===== config.mk =====
export PLATFORM = ihp-sg13g2
export DESIGN_NAME = sorter_stream_ctrl
export DESIGN_NICKNAME = d
export VERILOG_FILES = /design/src/rtl/sorter_stream_ctrl.sv
export SDC_FILE = /design/constraint.sdc
export NUM_CORES = 1
export LEC_CHECK = 0
export BUFFER_PORTS_ARGS = -buffer_cell sg13g2_buf_2
export CAP_MARGIN = 15
export CORE_MARGIN = 18
export CORE_UTILIZATION = 50
export CTS_CLUSTER_SIZE = 4
export DETAILED_ROUTE_END_ITERATION = 12
export PLACE_DENSITY = 0.83
export SKIP_LAST_GASP = 1
export SLEW_MARGIN = 20
export SYNTH_ARGS = -nofsm -noshare
export SYNTH_HDL_FRONTEND = slang
export SYNTH_SLANG_ARGS = --single-unit
export TNS_END_PERCENT = 5

===== constraint.sdc =====
create_clock -name clk -period 2.3 [get_ports clk]
set_clock_uncertainty 0.05 [all_clocks]
set_input_delay 0.115 -clock clk [delete_from_list [all_inputs] [get_ports clk]]
set_output_delay 0.115 -clock clk [all_outputs]
set_load 0.005 [all_outputs]

===== src/rtl/sorter_stream_ctrl.sv =====
// Streaming wrapper around a combinational 8-input sorter: serial bytes in,
// one full frame presented to the sorter, sorted bytes streamed back out.
module sorter_stream_ctrl #(
  parameter int W           = 8,
  parameter int N           = 8,
  parameter int DRAIN_ORDER = 0
) (
  input  logic           clk,
  input  logic           rst,
  input  logic [W-1:0]   in_data,
  input  logic           in_valid,
  output logic           in_ready,
  output logic [N*W-1:0] srt_a,
  input  logic [N*W-1:0] srt_y,
  output logic [W-1:0]   out_data,
  output logic           out_valid,
  input  logic           out_ready,
  output logic           out_last,
  output logic           busy
);

  if (N != 8) begin : g_n_check
    $error("sorter_stream_ctrl: N must be 8");
  end

  typedef enum logic [1:0] {FILL, SORT, DRAIN} state_t;

  state_t       state, state_next;
  logic [2:0]   fill_cnt, drain_cnt, drain_idx;
  logic [W-1:0] frame_p0 [N];
  logic [W-1:0] res_p1   [N];
  logic         in_fire, out_fire;

  assign in_fire  = in_valid & in_ready;
  assign out_fire = out_valid & out_ready;

  always_ff @(posedge clk) begin
    if (rst) state <= FILL;
    else     state <= state_next;
  end

  always_comb begin
    state_next = state;
    in_ready   = 1'b0;
    out_valid  = 1'b0;
    busy       = 1'b1;
    case (state)
      FILL: begin
        in_ready = ~rst;
        busy     = 1'b0;
        if (in_fire && fill_cnt == 3'd7) state_next = SORT;
      end
      SORT: state_next = DRAIN;
      DRAIN: begin
        out_valid = 1'b1;
        if (out_fire && drain_cnt == 3'd7) state_next = FILL;
      end
      default: state_next = FILL;
    endcase
  end

  // Counters wrap 7 -> 0 on the terminal handshake, which also ends the phase.
  always_ff @(posedge clk) begin
    if (rst) begin
      fill_cnt  <= 3'd0;
      drain_cnt <= 3'd0;
    end else begin
      if (in_fire) fill_cnt <= fill_cnt + 3'd1;
      if (state == SORT)  drain_cnt <= 3'd0;
      else if (out_fire)  drain_cnt <= drain_cnt + 3'd1;
    end
  end

  // Stage p0: frame assembly, frozen outside FILL so srt_a is stable for the sorter.
  always_ff @(posedge clk) begin
    if (rst) begin
      for (int i = 0; i < N; i++) frame_p0[i] <= '0;
    end else if (in_fire) begin
      frame_p0[fill_cnt] <= in_data;
    end
  end

  always_comb begin
    srt_a = '0;
    for (int i = 0; i < N; i++) srt_a[i*W +: W] = frame_p0[i];
  end

  // Stage p1: sorter result captured during the single SORT cycle.
  always_ff @(posedge clk) begin
    if (rst) begin
      for (int i = 0; i < N; i++) res_p1[i] <= '0;
    end else if (state == SORT) begin
      for (int i = 0; i < N; i++) res_p1[i] <= srt_y[i*W +: W];
    end
  end

  assign drain_idx = (DRAIN_ORDER != 0) ? (3'd7 - drain_cnt) : drain_cnt;
  assign out_data  = res_p1[drain_idx];
  assign out_last  = out_valid & (drain_cnt == 3'd7);

endmodule

===== ihp-sg13g2_excerpts/config.mk =====
# Some lines of ihp-sg13g2/config.mk
# The design's config.mk overrides what is set with ?=.
export DONT_USE_CELLS += \
sg13g2_lgcp_1 \
sg13g2_sighold \
sg13g2_slgcp_1 \
sg13g2_dfrbp_2
export IO_PLACER_V ?= Metal2
export IO_PLACER_H ?= Metal3
export MIN_ROUTING_LAYER    ?= Metal2
export MAX_ROUTING_LAYER    ?= Metal5

===== ihp-sg13g2_excerpts/tech.lef =====
# Some lines of ihp-sg13g2/lef/sg13g2_tech.lef
LAYER Metal2
  TYPE ROUTING ;
  DIRECTION VERTICAL ;
  PITCH 0.48 ;
  WIDTH 0.20 ;
END Metal2
LAYER Metal3
  TYPE ROUTING ;
  DIRECTION HORIZONTAL ;
  PITCH 0.42 ;
  WIDTH 0.20 ;
END Metal3
LAYER Metal4
  TYPE ROUTING ;
  DIRECTION VERTICAL ;
  PITCH 0.48 ;
  WIDTH 0.20 ;
END Metal4
LAYER Metal5
  TYPE ROUTING ;
  DIRECTION HORIZONTAL ;
  PITCH 0.42 ;
  WIDTH 0.20 ;
END Metal5
# Some lines of ihp-sg13g2/lef/sg13g2_stdcell.lef
SITE CoreSite
  CLASS CORE ;
  SIZE 0.48 BY 3.78 ;
END CoreSite

===== ihp-sg13g2_excerpts/setRC.tcl =====
# Some lines of ihp-sg13g2/setRC.tcl
# Resistance in kohm and capacitance in pF, per um of wire. Final timing uses extracted values instead.
set_layer_rc -layer Metal2 -resistance 2.53519E-03 -capacitance 1.69121E-04
set_layer_rc -layer Metal3 -resistance 1.54329E-03 -capacitance 1.82832E-04
set_layer_rc -layer Metal4 -resistance 6.31424E-04 -capacitance 1.66454E-04
set_layer_rc -layer Metal5 -resistance 6.84051E-04 -capacitance 8.57431E-05
set_wire_rc -signal -resistance 2.07259E-03 -capacitance 1.73072E-04
set_wire_rc -clock -resistance 2.48603E-03 -capacitance 1.44812E-04

===== ihp-sg13g2_excerpts/cells.lib =====
/* Parts of the Liberty data used for synthesis and timing (excerpt, values as in the source). It
   holds, for a selection of cell families, the type with the most total area after synthesis of run
   1. Some cells of the worst setup path after synthesis of run 1 are included. Delay tables are
   given for some arcs of that path, cut to the rows and columns near its slews and loads. Where
   several tables fit an arc's edges, the slowest sets its delay; tables that set no delay on this
   path are left out. Everything else is left out. */
/* ihp-sg13g2/lib/sg13g2_stdcell_typ_1p20V_25C.lib */
library (sg13g2_stdcell_typ_1p20V_25C) {
  delay_model : table_lookup;
  capacitive_load_unit (1,pf);
  leakage_power_unit : "1pW";
  time_unit : "1ns";
  voltage_unit : "1V";
  nom_temperature : 25;
  nom_voltage : 1.2;
  operating_conditions (sg13g2_stdcell_typ_1p20V_25C) {
    process : 1;
    temperature : 25;
    voltage : 1.2;
  }
  lu_table_template (TIMING_DELAY_7x7ds1) {
    variable_1 : input_net_transition;
    variable_2 : total_output_net_capacitance;
  }
  cell (sg13g2_buf_2) {
    area : 9.072;
    pin (X) {
      direction : "output";
      function : "A";
      timing () {
        related_pin : "A";
        timing_sense : positive_unate;
        timing_type : combinational;
        cell_rise (TIMING_DELAY_7x7ds1) {
          index_1 ("0.0186, 0.0966, 0.174");
          index_2 ("0.0468, 0.078, 0.1296, 0.216");
          values ( \
            "0.126202, 0.169967, 0.241918, 0.362315", \
            "0.164723, 0.20844, 0.280341, 0.400506", \
            "0.190429, 0.234213, 0.306203, 0.42641" \
          );
        }
      }
    }
    pin (A) {
      direction : "input";
      capacitance : 0.00261926;
    }
  }
  cell (sg13g2_dfrbpq_1) {
    area : 48.9888;
    cell_leakage_power : 510.516;
    pin (Q) {
      direction : "output";
      function : "IQ";
      timing () {
        related_pin : "CLK";
        timing_sense : non_unate;
        timing_type : rising_edge;
        cell_rise (TIMING_DELAY_7x7ds1) {
          index_1 ("0.0186, 0.0966");
          index_2 ("0.001, 0.0234, 0.039");
          values ( \
            "0.156312, 0.221556, 0.264872", \
            "0.193883, 0.259702, 0.303134" \
          );
        }
      }
    }
    pin (CLK) {
      direction : "input";
      capacitance : 0.00276968;
    }
    pin (D) {
      direction : "input";
      capacitance : 0.00141962;
    }
    pin (RESET_B) {
      direction : "input";
      capacitance : 0.00508666;
    }
    ff (IQ,IQN) {
      clear : "RESET_B'";
      clocked_on : "CLK";
      next_state : "D";
    }
  }
  cell (sg13g2_mux2_1) {
    area : 18.144;
    cell_leakage_power : 246.339;
    pin (X) {
      direction : "output";
      function : "(!S*A0)+(S*A1)";
      timing () {
        related_pin : "A1";
        timing_sense : positive_unate;
        timing_type : combinational;
        cell_fall (TIMING_DELAY_7x7ds1) {
          index_1 ("0.0186, 0.0966");
          index_2 ("0.001, 0.0234, 0.039");
          values ( \
            "0.0969935, 0.171768, 0.209285", \
            "0.128675, 0.204437, 0.242149" \
          );
        }
      }
    }
    pin (A0) {
      direction : "input";
      capacitance : 0.00278055;
    }
    pin (A1) {
      direction : "input";
      capacitance : 0.00288461;
    }
    pin (S) {
      direction : "input";
      capacitance : 0.00505031;
    }
  }
  cell (sg13g2_mux4_1) {
    area : 38.1024;
    pin (X) {
      direction : "output";
      function : "(A0*(!S0*!S1))+(A1*(S0*!S1))+(A2*(!S0*S1))+(A3*(S0*S1))";
      timing () {
        related_pin : "S0";
        timing_sense : negative_unate;
        timing_type : combinational;
        when : "(A2 * !A3 * S1)";
        cell_fall (TIMING_DELAY_7x7ds1) {
          index_1 ("0.174, 0.3294");
          index_2 ("0.001, 0.0234, 0.039");
          values ( \
            "0.259685, 0.3404, 0.380296", \
            "0.296848, 0.377372, 0.417106" \
          );
        }
      }
    }
    pin (A0) {
      direction : "input";
      capacitance : 0.0027824;
    }
    pin (A1) {
      direction : "input";
      capacitance : 0.00275974;
    }
    pin (A2) {
      direction : "input";
      capacitance : 0.00278105;
    }
    pin (A3) {
      direction : "input";
      capacitance : 0.00284281;
    }
    pin (S0) {
      direction : "input";
      capacitance : 0.00824878;
    }
    pin (S1) {
      direction : "input";
      capacitance : 0.00501805;
    }
  }
  cell (sg13g2_nor2b_1) {
    area : 9.072;
    cell_leakage_power : 130.258;
    pin (Y) {
      direction : "output";
      function : "!(A+!B_N)";
    }
    pin (A) {
      direction : "input";
      capacitance : 0.00292348;
    }
    pin (B_N) {
      direction : "input";
      capacitance : 0.00226593;
    }
  }
  cell (sg13g2_o21ai_1) {
    area : 9.072;
    cell_leakage_power : 126.64;
    pin (Y) {
      direction : "output";
      function : "!((A1+A2)*B1)";
    }
    pin (A1) {
      direction : "input";
      capacitance : 0.00337155;
    }
    pin (A2) {
      direction : "input";
      capacitance : 0.0033406;
    }
    pin (B1) {
      direction : "input";
      capacitance : 0.00320963;
    }
  }
}

### Word-level counts from Yosys, hierarchy flattened

Memory sizes are Yosys's and may differ from the RTL's. A register that Yosys moved wholly into a read port is not among the register bits.
Index checks and enable logic that the tools add are counted.

| operators by class | value |
|---|---|
| bitwise gates (word level) | 12 |
| equality and inequality tests | 6 |
| multiplexer cells | 27 |
| reduce and logical (&&, ||, !) cells | 6 |
| add/sub/neg operators | 2 |

Operators by type and width:

| kind | number |
|---|---|
| $mux W8 | 9 |
| $mux W1 | 12 |
| $mux W3 | 3 |
| $or A1 B1 Y1 | 8 |
| $reduce_or A8 Y1 | 1 |
| $add A3 B1 Y3 const B | 2 |
| $eq A3 B3 Y1 const B | 2 |
| $pmux W2 S3 | 1 |
| $mux W2 | 2 |
| $ne A2 B2 Y1 const B | 2 |
| $and A1 B1 Y1 | 3 |
| $eq A2 B1 Y1 const B | 1 |
| $eq A2 B2 Y1 const B | 1 |
| $logic_and A1 B1 Y1 | 2 |
| $logic_not A2 Y1 | 1 |
| $reduce_and A2 Y1 | 1 |
| $reduce_or A2 Y1 | 1 |
| $not A1 Y1 | 1 |

| storage, ports and cells | value |
|---|---|
| bits in writable memories | 128 |
| input port bits | 76 |
| bits in registers | 8 |
| memories | 2 |
| logic and storage cells | 58 |

Memory list:

| name | words | bits a word | read ports | clocked after memory_dff | write ports | RTL line | source |
|---|---|---|---|---|---|---|---|
| frame_p0 | 8 | 8 | 8 | 0 | 8 | 30 | `logic [W-1:0] frame_p0 [N];` |
| res_p1 | 8 | 8 | 1 | 1 | 8 | 31 | `logic [W-1:0] res_p1 [N];` |

### Longest topological paths before layout

Gate-level depths: netlist of run 1.

| depth | value |
|---|---|
| word-level depth | 8 |
| depth in mapped cells | 7 |

### Worst setup path before layout of run 1

Ideal clock, no wire load.

| timing | value |
|---|---|
| kind | register to output |
| start point | reg (tool-made name) |
| end point | out out_data[0] |
| buffers on the path | 2 |
| arrival | 0.945 ns |
| cell stages (with the launch flop) | 5 |
| slack | 1.190 ns |
| cells stage by stage | dfrbpq_1 > buf_2 > buf_2 > mux4_1 > mux2_1 |

RTL lines:

| what | RTL line | source |
|---|---|---|
| end, declared | 15 | `output logic [W-1:0] out_data,` |

### Cells and area after synthesis of run 1, for the excerpt's cell types

Cells by type:

| cell | number | area (um2) |
|---|---|---|
| dfrbpq_1 | 139 | 6809.4 |
| mux2_1 | 73 | 1324.5 |
| nor2b_1 | 68 | 616.9 |
| mux4_1 | 16 | 609.6 |
| o21ai_1 | 67 | 607.8 |
| buf_2 | 14 | 127.0 |
| other types (20) | 209 | 1680.1 |
| all cells | 586 | 11775.5 |

### Worst setup path after synthesis of run 1, arc by arc

Ideal clock, no wire load.

| launch | value |
|---|---|
| kind | register to output |
| launch clock arrival | 0.0000 ns |

Arc by arc:

| cell | pins | edge in and out | slew at the input (ns) | output load (pF) | arc delay (ns) |
|---|---|---|---|---|---|
| dfrbpq_1 | CLK -> Q | rise -> rise | 0.0000 | 0.0027 | 0.1522 |
| buf_2 | A -> X | rise -> rise | 0.0235 | 0.0616 | 0.1495 |
| buf_2 | A -> X | rise -> rise | 0.1341 | 0.0983 | 0.2492 |
| mux4_1 | S0 -> X | rise -> fall | 0.2085 | 0.0028 | 0.2746 |
| mux2_1 | A1 -> X | fall -> fall | 0.0407 | 0.0050 | 0.1194 |

| at the end point | value |
|---|---|
| arrival | 0.9448 ns |
| required time | 2.1350 ns |
| slack | 1.1902 ns |

==> flow_summary.yaml, run 1 <==
logic_synthesis:
  synthSimpleGateAreaFrac_pct: 12.6
  synth-seq-area-share_pct: 57.8
  syn_inst: 586
  ys_types: 26
  syn-cell-area_um2: 11800
  synth_xor_area_share_pct: 0.123
  synth_compound_area_share_pct: 5.58
  ys.flop_type: "dfrbpq_1"
  synth_comb_area_leader: "multiplexers"
  avgSynthCellArea_um2: 20.1
  muxShareOfSynthArea_pct: 16.4
  yosysWarnings: 1
  ys_ff_latch: 139
layout:
  fin_nets: 1075
  post_route_cells_drive_above_1_share_pct: 20.0
  final_common_cell: "buf_2"
  fin_util_pct: 72.7
  syn2layout_area_growth_pct: 43.0
  layout_common_cells: "buf_2 (151), dfrbpq_1 (139), tiehi (139)"
  diodes: 0
timing:
  post-route-worst-setup-slack_ns: 0.563
  drv_fanout: 1
  tns_ns: 0
  setup_viol: 0
  finalCritPeriodShare_pct: 75.5
  drv_slew: 0
  grt_setup_unrepaired: "no"
  fin_crit_ns: 1.74
  tightestPinTransition_ns: 0.397
  worst_hold_slack_ns: 0.0265
  finalHoldViolCount: 0
  slew-limit-headroom_pct: 84.2
  max_clock_freq_mhz: 576
power:
  p_total_w: 0.00658
  vdd_drop_max_v: 0.00438
  power.density_nw_per_um2: 391
  p_leak_nw: 552
clock_tree:
  h-tree-depth: 5
  cts_buffers: 49
  cts_sinks: 139
  root_buffer: "buf_8"
  cts_tree: "done"
  insertion_delay_ns: 0.36
  clk_pin_slew_ns: 0.03
  ctsResizeCount: 0
  cts_hold_buffers: 74
  cts_setup_buffers: 0
  clock_path_buffers: 3
detailed_routing:
  route.metal4.wl_mm: 1.93
  wl_metal3_mm: 11.5
  drc_errors: 0
  wl_per_cell_um: 29.4
  ant_nets: 0
  routed_wl_mm: 29.6
  routed-via-count: 5663
  firstDrtPassIters: 4
  avgViaCountPerCell: 5.62
  drtIter0Drc: 470
  wl_metal2_mm: 16.2
die:
  tap_cells: 0
  die-area_um2: 35900
  ioPinCount: 152
  fp.dieH_um: 189
  placementRows: 40
  core_area_um2: 23200
  die_w_um: 189
  initial_core_util_pct: 50.9
status:
  violations: "max-fanout violations"
  outcome: "finished with violations"
global_routing:
  grt_remaining_overflow: 0
  grt_max_degree: 17
  antenna_found_initial: 0
  grtUsageTotal_pct: 11.1
  grt_pass1_vias: 5712
  grt_pass1_wl_mm: 44.1
job:
  cap_viol_max_count: 0
setup_path:
  worstPathRequired_ns: 2.13
  crit_path_start_kind: "flip-flop"
  crit_type: "reg -> out"
  path_cells: "buf_8, buf_1, mux4_1, mux2_1, buf_2"
  worstReg2RegEnd: "res_p1[0][4]"
  ff2ff_setup_slack_ns: 0.68
  cpPeakStageDelay_ns: 0.43
  end_kind: "output port"
  crit_end: "out_data[7]"
  crit_fanout: 8
  reg2reg_from: "state[0]"
  cp_slowest_cell: "dfrbpq_1"
  cp.arrival_ns: 1.57
  rr_worst_depth: 7
placed_design:
  dpl_worst_slack_ns: 0.816
  portBuffers: 151
  place.gp.congestion: 0.543
  dp_hpwl_mm: 18.8
min_path:
  hold_class: "in -> reg"
[cell type report]
type | instances | area, um2
flip-flops and latches | 139 | 6810
fillers | 887 | 6320
multi-input cells | 322 | 4090
repair buffers | 279 | 2990
clock buffers | 49 | 1500
tie cells | 139 | 1010
inverters | 69 | 376
clock inverters | 11 | 59.9
[logic make-up (layout without fill, tap and decap cells)]
kind of cell           Yosys count  in the layout
multiplexers                    89             89
XOR/XNOR                         1              1
buffers and inverters          124            408
AND/OR/NAND/NOR                160            160
flip-flops                     139            139
AO/OA/AOI/OAI                   72             72
other                            1            139
[where the power goes]
group / switching [W] / internal (W) / total, W
registers: 0.00000866 / 0.00330 / 0.00331
clock network: 0.000926 / 0.00207 / 0.00300
logic: 0.000131 / 0.000141 / 0.000272
[flip-flops by register name, indices dropped and copies added, names as in the netlist, named ones only]
signal	cells
frame_p0	64
drain_cnt	3
fill_cnt	3
res_p1	64
state	2
[Yosys cell counts (2+ instances only)]
library cell,n,area (um2)
and4_1,2,29.0
or3_1,2,25.4
nor2_1,6,43.5
dfrbpq_1,139,6810
nand4_1,8,87.1
buf_2,14,127
inv_1,69,376
nand3_1,66,599
buf_1,33,240
a21oi_1,4,36.3
mux2_1,73,1320
buf_4,7,102
or2_1,2,18.1
o21ai_1,67,608
nor2b_1,68,617
mux4_1,16,610
[worst min-delay path by stage]
| stage | cells after the start | endpoint | startpoint |
|---|---|---|---|
| final | 4 | state[1] | out_ready |
| after global routing | 4 | state[1] | out_ready |
| after CTS | 4 | state[1] | out_ready |
| after detailed placement | 3 | res_p1[6][1] | srt_y[49] |
| after global placement | 2 | state[1] | rst |
| after floorplan | 2 | res_p1[0][7] | srt_y[7] |
[critical path: cells and delay by family, from the launching register on]
family                 cells  cell delay, ns
buffers and inverters      3            0.42
muxes                      2            0.36
DFF                        1            0.43
[metal layers]
layer / global-route usage [%] / vias up / share of wire (%)
Metal5: 0 / - / 0.16
Metal4: 1.18 / 6 / 6.5
Metal3: 15.0 / 275 / 39
Metal2: 30.1 / 2586 / 55
Metal1: - / 2796 / -
[stage by stage]
step                      std cells  instance area [um2]
final                          1008                16800
after global routing           1008                16800
after CTS                      1008                16800
after detailed placement        874                14100
after global placement          874                14100
after floorplan                 724                12800
No activity file was read; power rests on OpenSTA's default activity.
==> inputs of run 2 (changes only) <==
- ABC_AREA: not set -> 1
- CORE_UTILIZATION: 50 -> 49
- PLACE_DENSITY: 0.83 -> 0.84
- clock period: 2.3 -> 1.5 ns (I/O delays scaled with it)
==> run 2 against run 1 <==
Sequential cell count did not move. Critical endpoint is now out_data[6]. Die area up 1.2%. First-iteration DRC count grew 6.8%. Register-to-register slack got worse by 0.48 ns. Final cell count up 18%. The flow still finishes with violations (max-fanout violations). Critical path depth rose by 3. Hold slack gained 0.16 ns. Critical path type unchanged.
==> flow_summary.yaml, run 2 <==
setup_path:
  cpMostUsedCell: "nand2_1"
  cp_slowest_cell: "dfrbpq_2"
  rr_worst_depth: 7
  path_buf_inv: 3
  reg2reg_from: "state[0]"
  crit_fanout: 8
  ff2ff_setup_slack_ns: 0.20
  crit_type: "reg -> out"
  cp.arrival_ns: 1.30
  worstPathRequired_ns: 1.37
  crit_path_start_kind: "flip-flop"
  worstReg2RegEnd: "res_p1[1][7]"
  worst_path_dominant_cell_family: "buffers and inverters"
  crit_end: "out_data[6]"
  crit_cells: 8
  end_kind: "output port"
  path_cells: "buf_4, buf_4, a21oi_1, o21ai_1, nand2_1, nand2_1, nand2_1, buf_2"
  cpPeakStageDelay_ns: 0.22
logic_synthesis:
  netlist.area_leader.share_pct: 58.1
  synthSimpleGateAreaFrac_pct: 23.2
  syn-cell-area_um2: 11700
  synth-seq-area-share_pct: 58.1
  ys_types: 21
  synthTopCellsByArea: "dfrbpq_1 (58%), nand2_1 (12%), nand3_1 (8.7%)"
  synth_common_cells: "nand2_1 (191), dfrbpq_1 (139), nand3_1 (112), o21ai_1 (98), inv_1 (77)"
  muxShareOfSynthArea_pct: 0
  synth_compound_area_share_pct: 10.4
  synth_xor_area_share_pct: 0
  ys_ff_latch: 139
  syn_inst: 753
  synth_comb_area_leader: "simple AND/OR/NAND/NOR gates"
  yosys.cell_count.top_type: "nand2_1"
  avgSynthCellArea_um2: 15.6
  synth_top_area_cell: "dfrbpq_1"
  yosysWarnings: 1
  ys.flop_type: "dfrbpq_1"
timing:
  max_clock_freq_mhz: 701
  setup_viol: 0
  drv_fanout: 1
  fin_crit_ns: 1.43
  slew-limit-headroom_pct: 90.4
  tightestPinTransition_ns: 0.242
  worst_hold_slack_ns: 0.190
  post-route-worst-setup-slack_ns: 0.0740
  finalHoldViolCount: 0
  finalCritPeriodShare_pct: 95.1
  grt_setup_unrepaired: "yes"
  drv_slew: 0
  tns_ns: 0
job:
  cap_viol_max_count: 0
clock_tree:
  clock_path_buffers: 3
  insertion_delay_ns: 0.36
  clk_pin_slew_ns: 0.03
  h-tree-depth: 5
  cts_buffers: 49
  cts_tree: "done"
  root_buffer: "buf_8"
  cts_sinks: 139
layout:
  top_regs: "frame_p0: 64 flops, res_p1: 64 flops"
  layout_common_cells: "nand2_1 (191), buf_2 (163), tiehi (139)"
  final_common_cell: "nand2_1"
  fin_util_pct: 73.1
  diodes: 0
  post_route_cells_drive_above_1_share_pct: 19.5
  syn2layout_area_growth_pct: 45.3
  fin_nets: 1257
die:
  placementRows: 40
  ioPinCount: 152
  die-area_um2: 36300
  fp.dieH_um: 191
  core_area_um2: 23300
  initial_core_util_pct: 50.3
  tap_cells: 0
  die_w_um: 191
global_routing:
  grt_max_degree: 17
  grt_pass1_wl_mm: 46.8
  grt_pass1_vias: 6559
  grt_remaining_overflow: 0
  antenna_found_initial: 1
  grtUsageTotal_pct: 11.4
power:
  p_leak_nw: 540
  vdd_drop_max_v: 0.0132
  power.density_nw_per_um2: 589
  p_total_w: 0.0100
detailed_routing:
  firstDrtPassIters: 5
  drtIter0Drc: 502
  drc_errors: 0
  wl_per_cell_um: 26.2
  routed-via-count: 6534
  routed_wl_mm: 31.2
  ant_nets: 0
  avgViaCountPerCell: 5.49
placed_design:
  dp_hpwl_mm: 20.4
  portBuffers: 151
  place.gp.congestion: 0.553
  dpl_worst_slack_ns: 0.285
min_path:
  hold_class: "in -> reg"
status:
  violations: "max-fanout violations"
  outcome: "finished with violations"
==> run 2: cell type report <==
class,instances,area [um2]
sequential,139,6810
fill,953,6270
multi-input combinational,471,3940
timing repair buffer,300,3250
clock buffer,49,1500
tie,139,1010
inverter,81,455
clock inverter,11,59.9
==> run 2: worst min path at each step <==
stage	start	to	slack, ns	cells past startpoint
after floorplan	srt_y[0]	res_p1[0][0]	0.12	2
after global placement	srt_y[0]	res_p1[0][0]	0.19	3
after detailed placement	srt_y[43]	res_p1[5][3]	0.20	3
after CTS	srt_y[43]	res_p1[5][3]	0.17	4
after global routing	srt_y[43]	res_p1[5][3]	0.17	4
final	srt_y[43]	res_p1[5][3]	0.19	4
==> run 2: where the power goes <==
group | internal [W] | total, W | switching [W]
registers | 0.00506 | 0.00507 | 0.0000141
logic | 0.000197 | 0.000394 | 0.000197
clock network | 0.00318 | 0.00457 | 0.00139
==> run 2: layer usage <==
layer | wire [um] | up-vias | global-route usage (%)
Metal5 | 62 | - | 0
Metal2 | 17100 | 2956 | 31.2
Metal1 | - | 3280 | -
Metal3 | 12100 | 291 | 15.7
Metal4 | 1860 | 7 | 0.653
==> run 2: timing repair <==
item                       4_1_cts  5_1_grt
resized for setup                2       14
setup buffers                    0        0
hold endpoints to repair       136        0
hold buffers                    76        0
setup endpoints to repair        5        8
==> run 2: worst register-to-register path, stage by stage (launching register included) <==
cell      delay (ns)
dfrbpq_1        0.19
inv_1           0.05
nor2_1          0.03
inv_1           0.05
nand2_1         0.20
buf_2           0.18
buf_2           0.14
o21ai_1         0.23
==> run 2: logic make-up after synthesis <==
group,count (synthesis)
other cells,1
simple gates,337
buf+inv,142
flops,139
compound gates,134
==> run 2: per-stage QoR <==
| stage | cells | cell area (um2) |
|---|---|---|
| floorplan | 891 | 12700 |
| global placement | 1054 | 14200 |
| detailed placement | 1054 | 14200 |
| CTS | 1190 | 17000 |
| global route | 1190 | 17000 |
| finish | 1190 | 17000 |
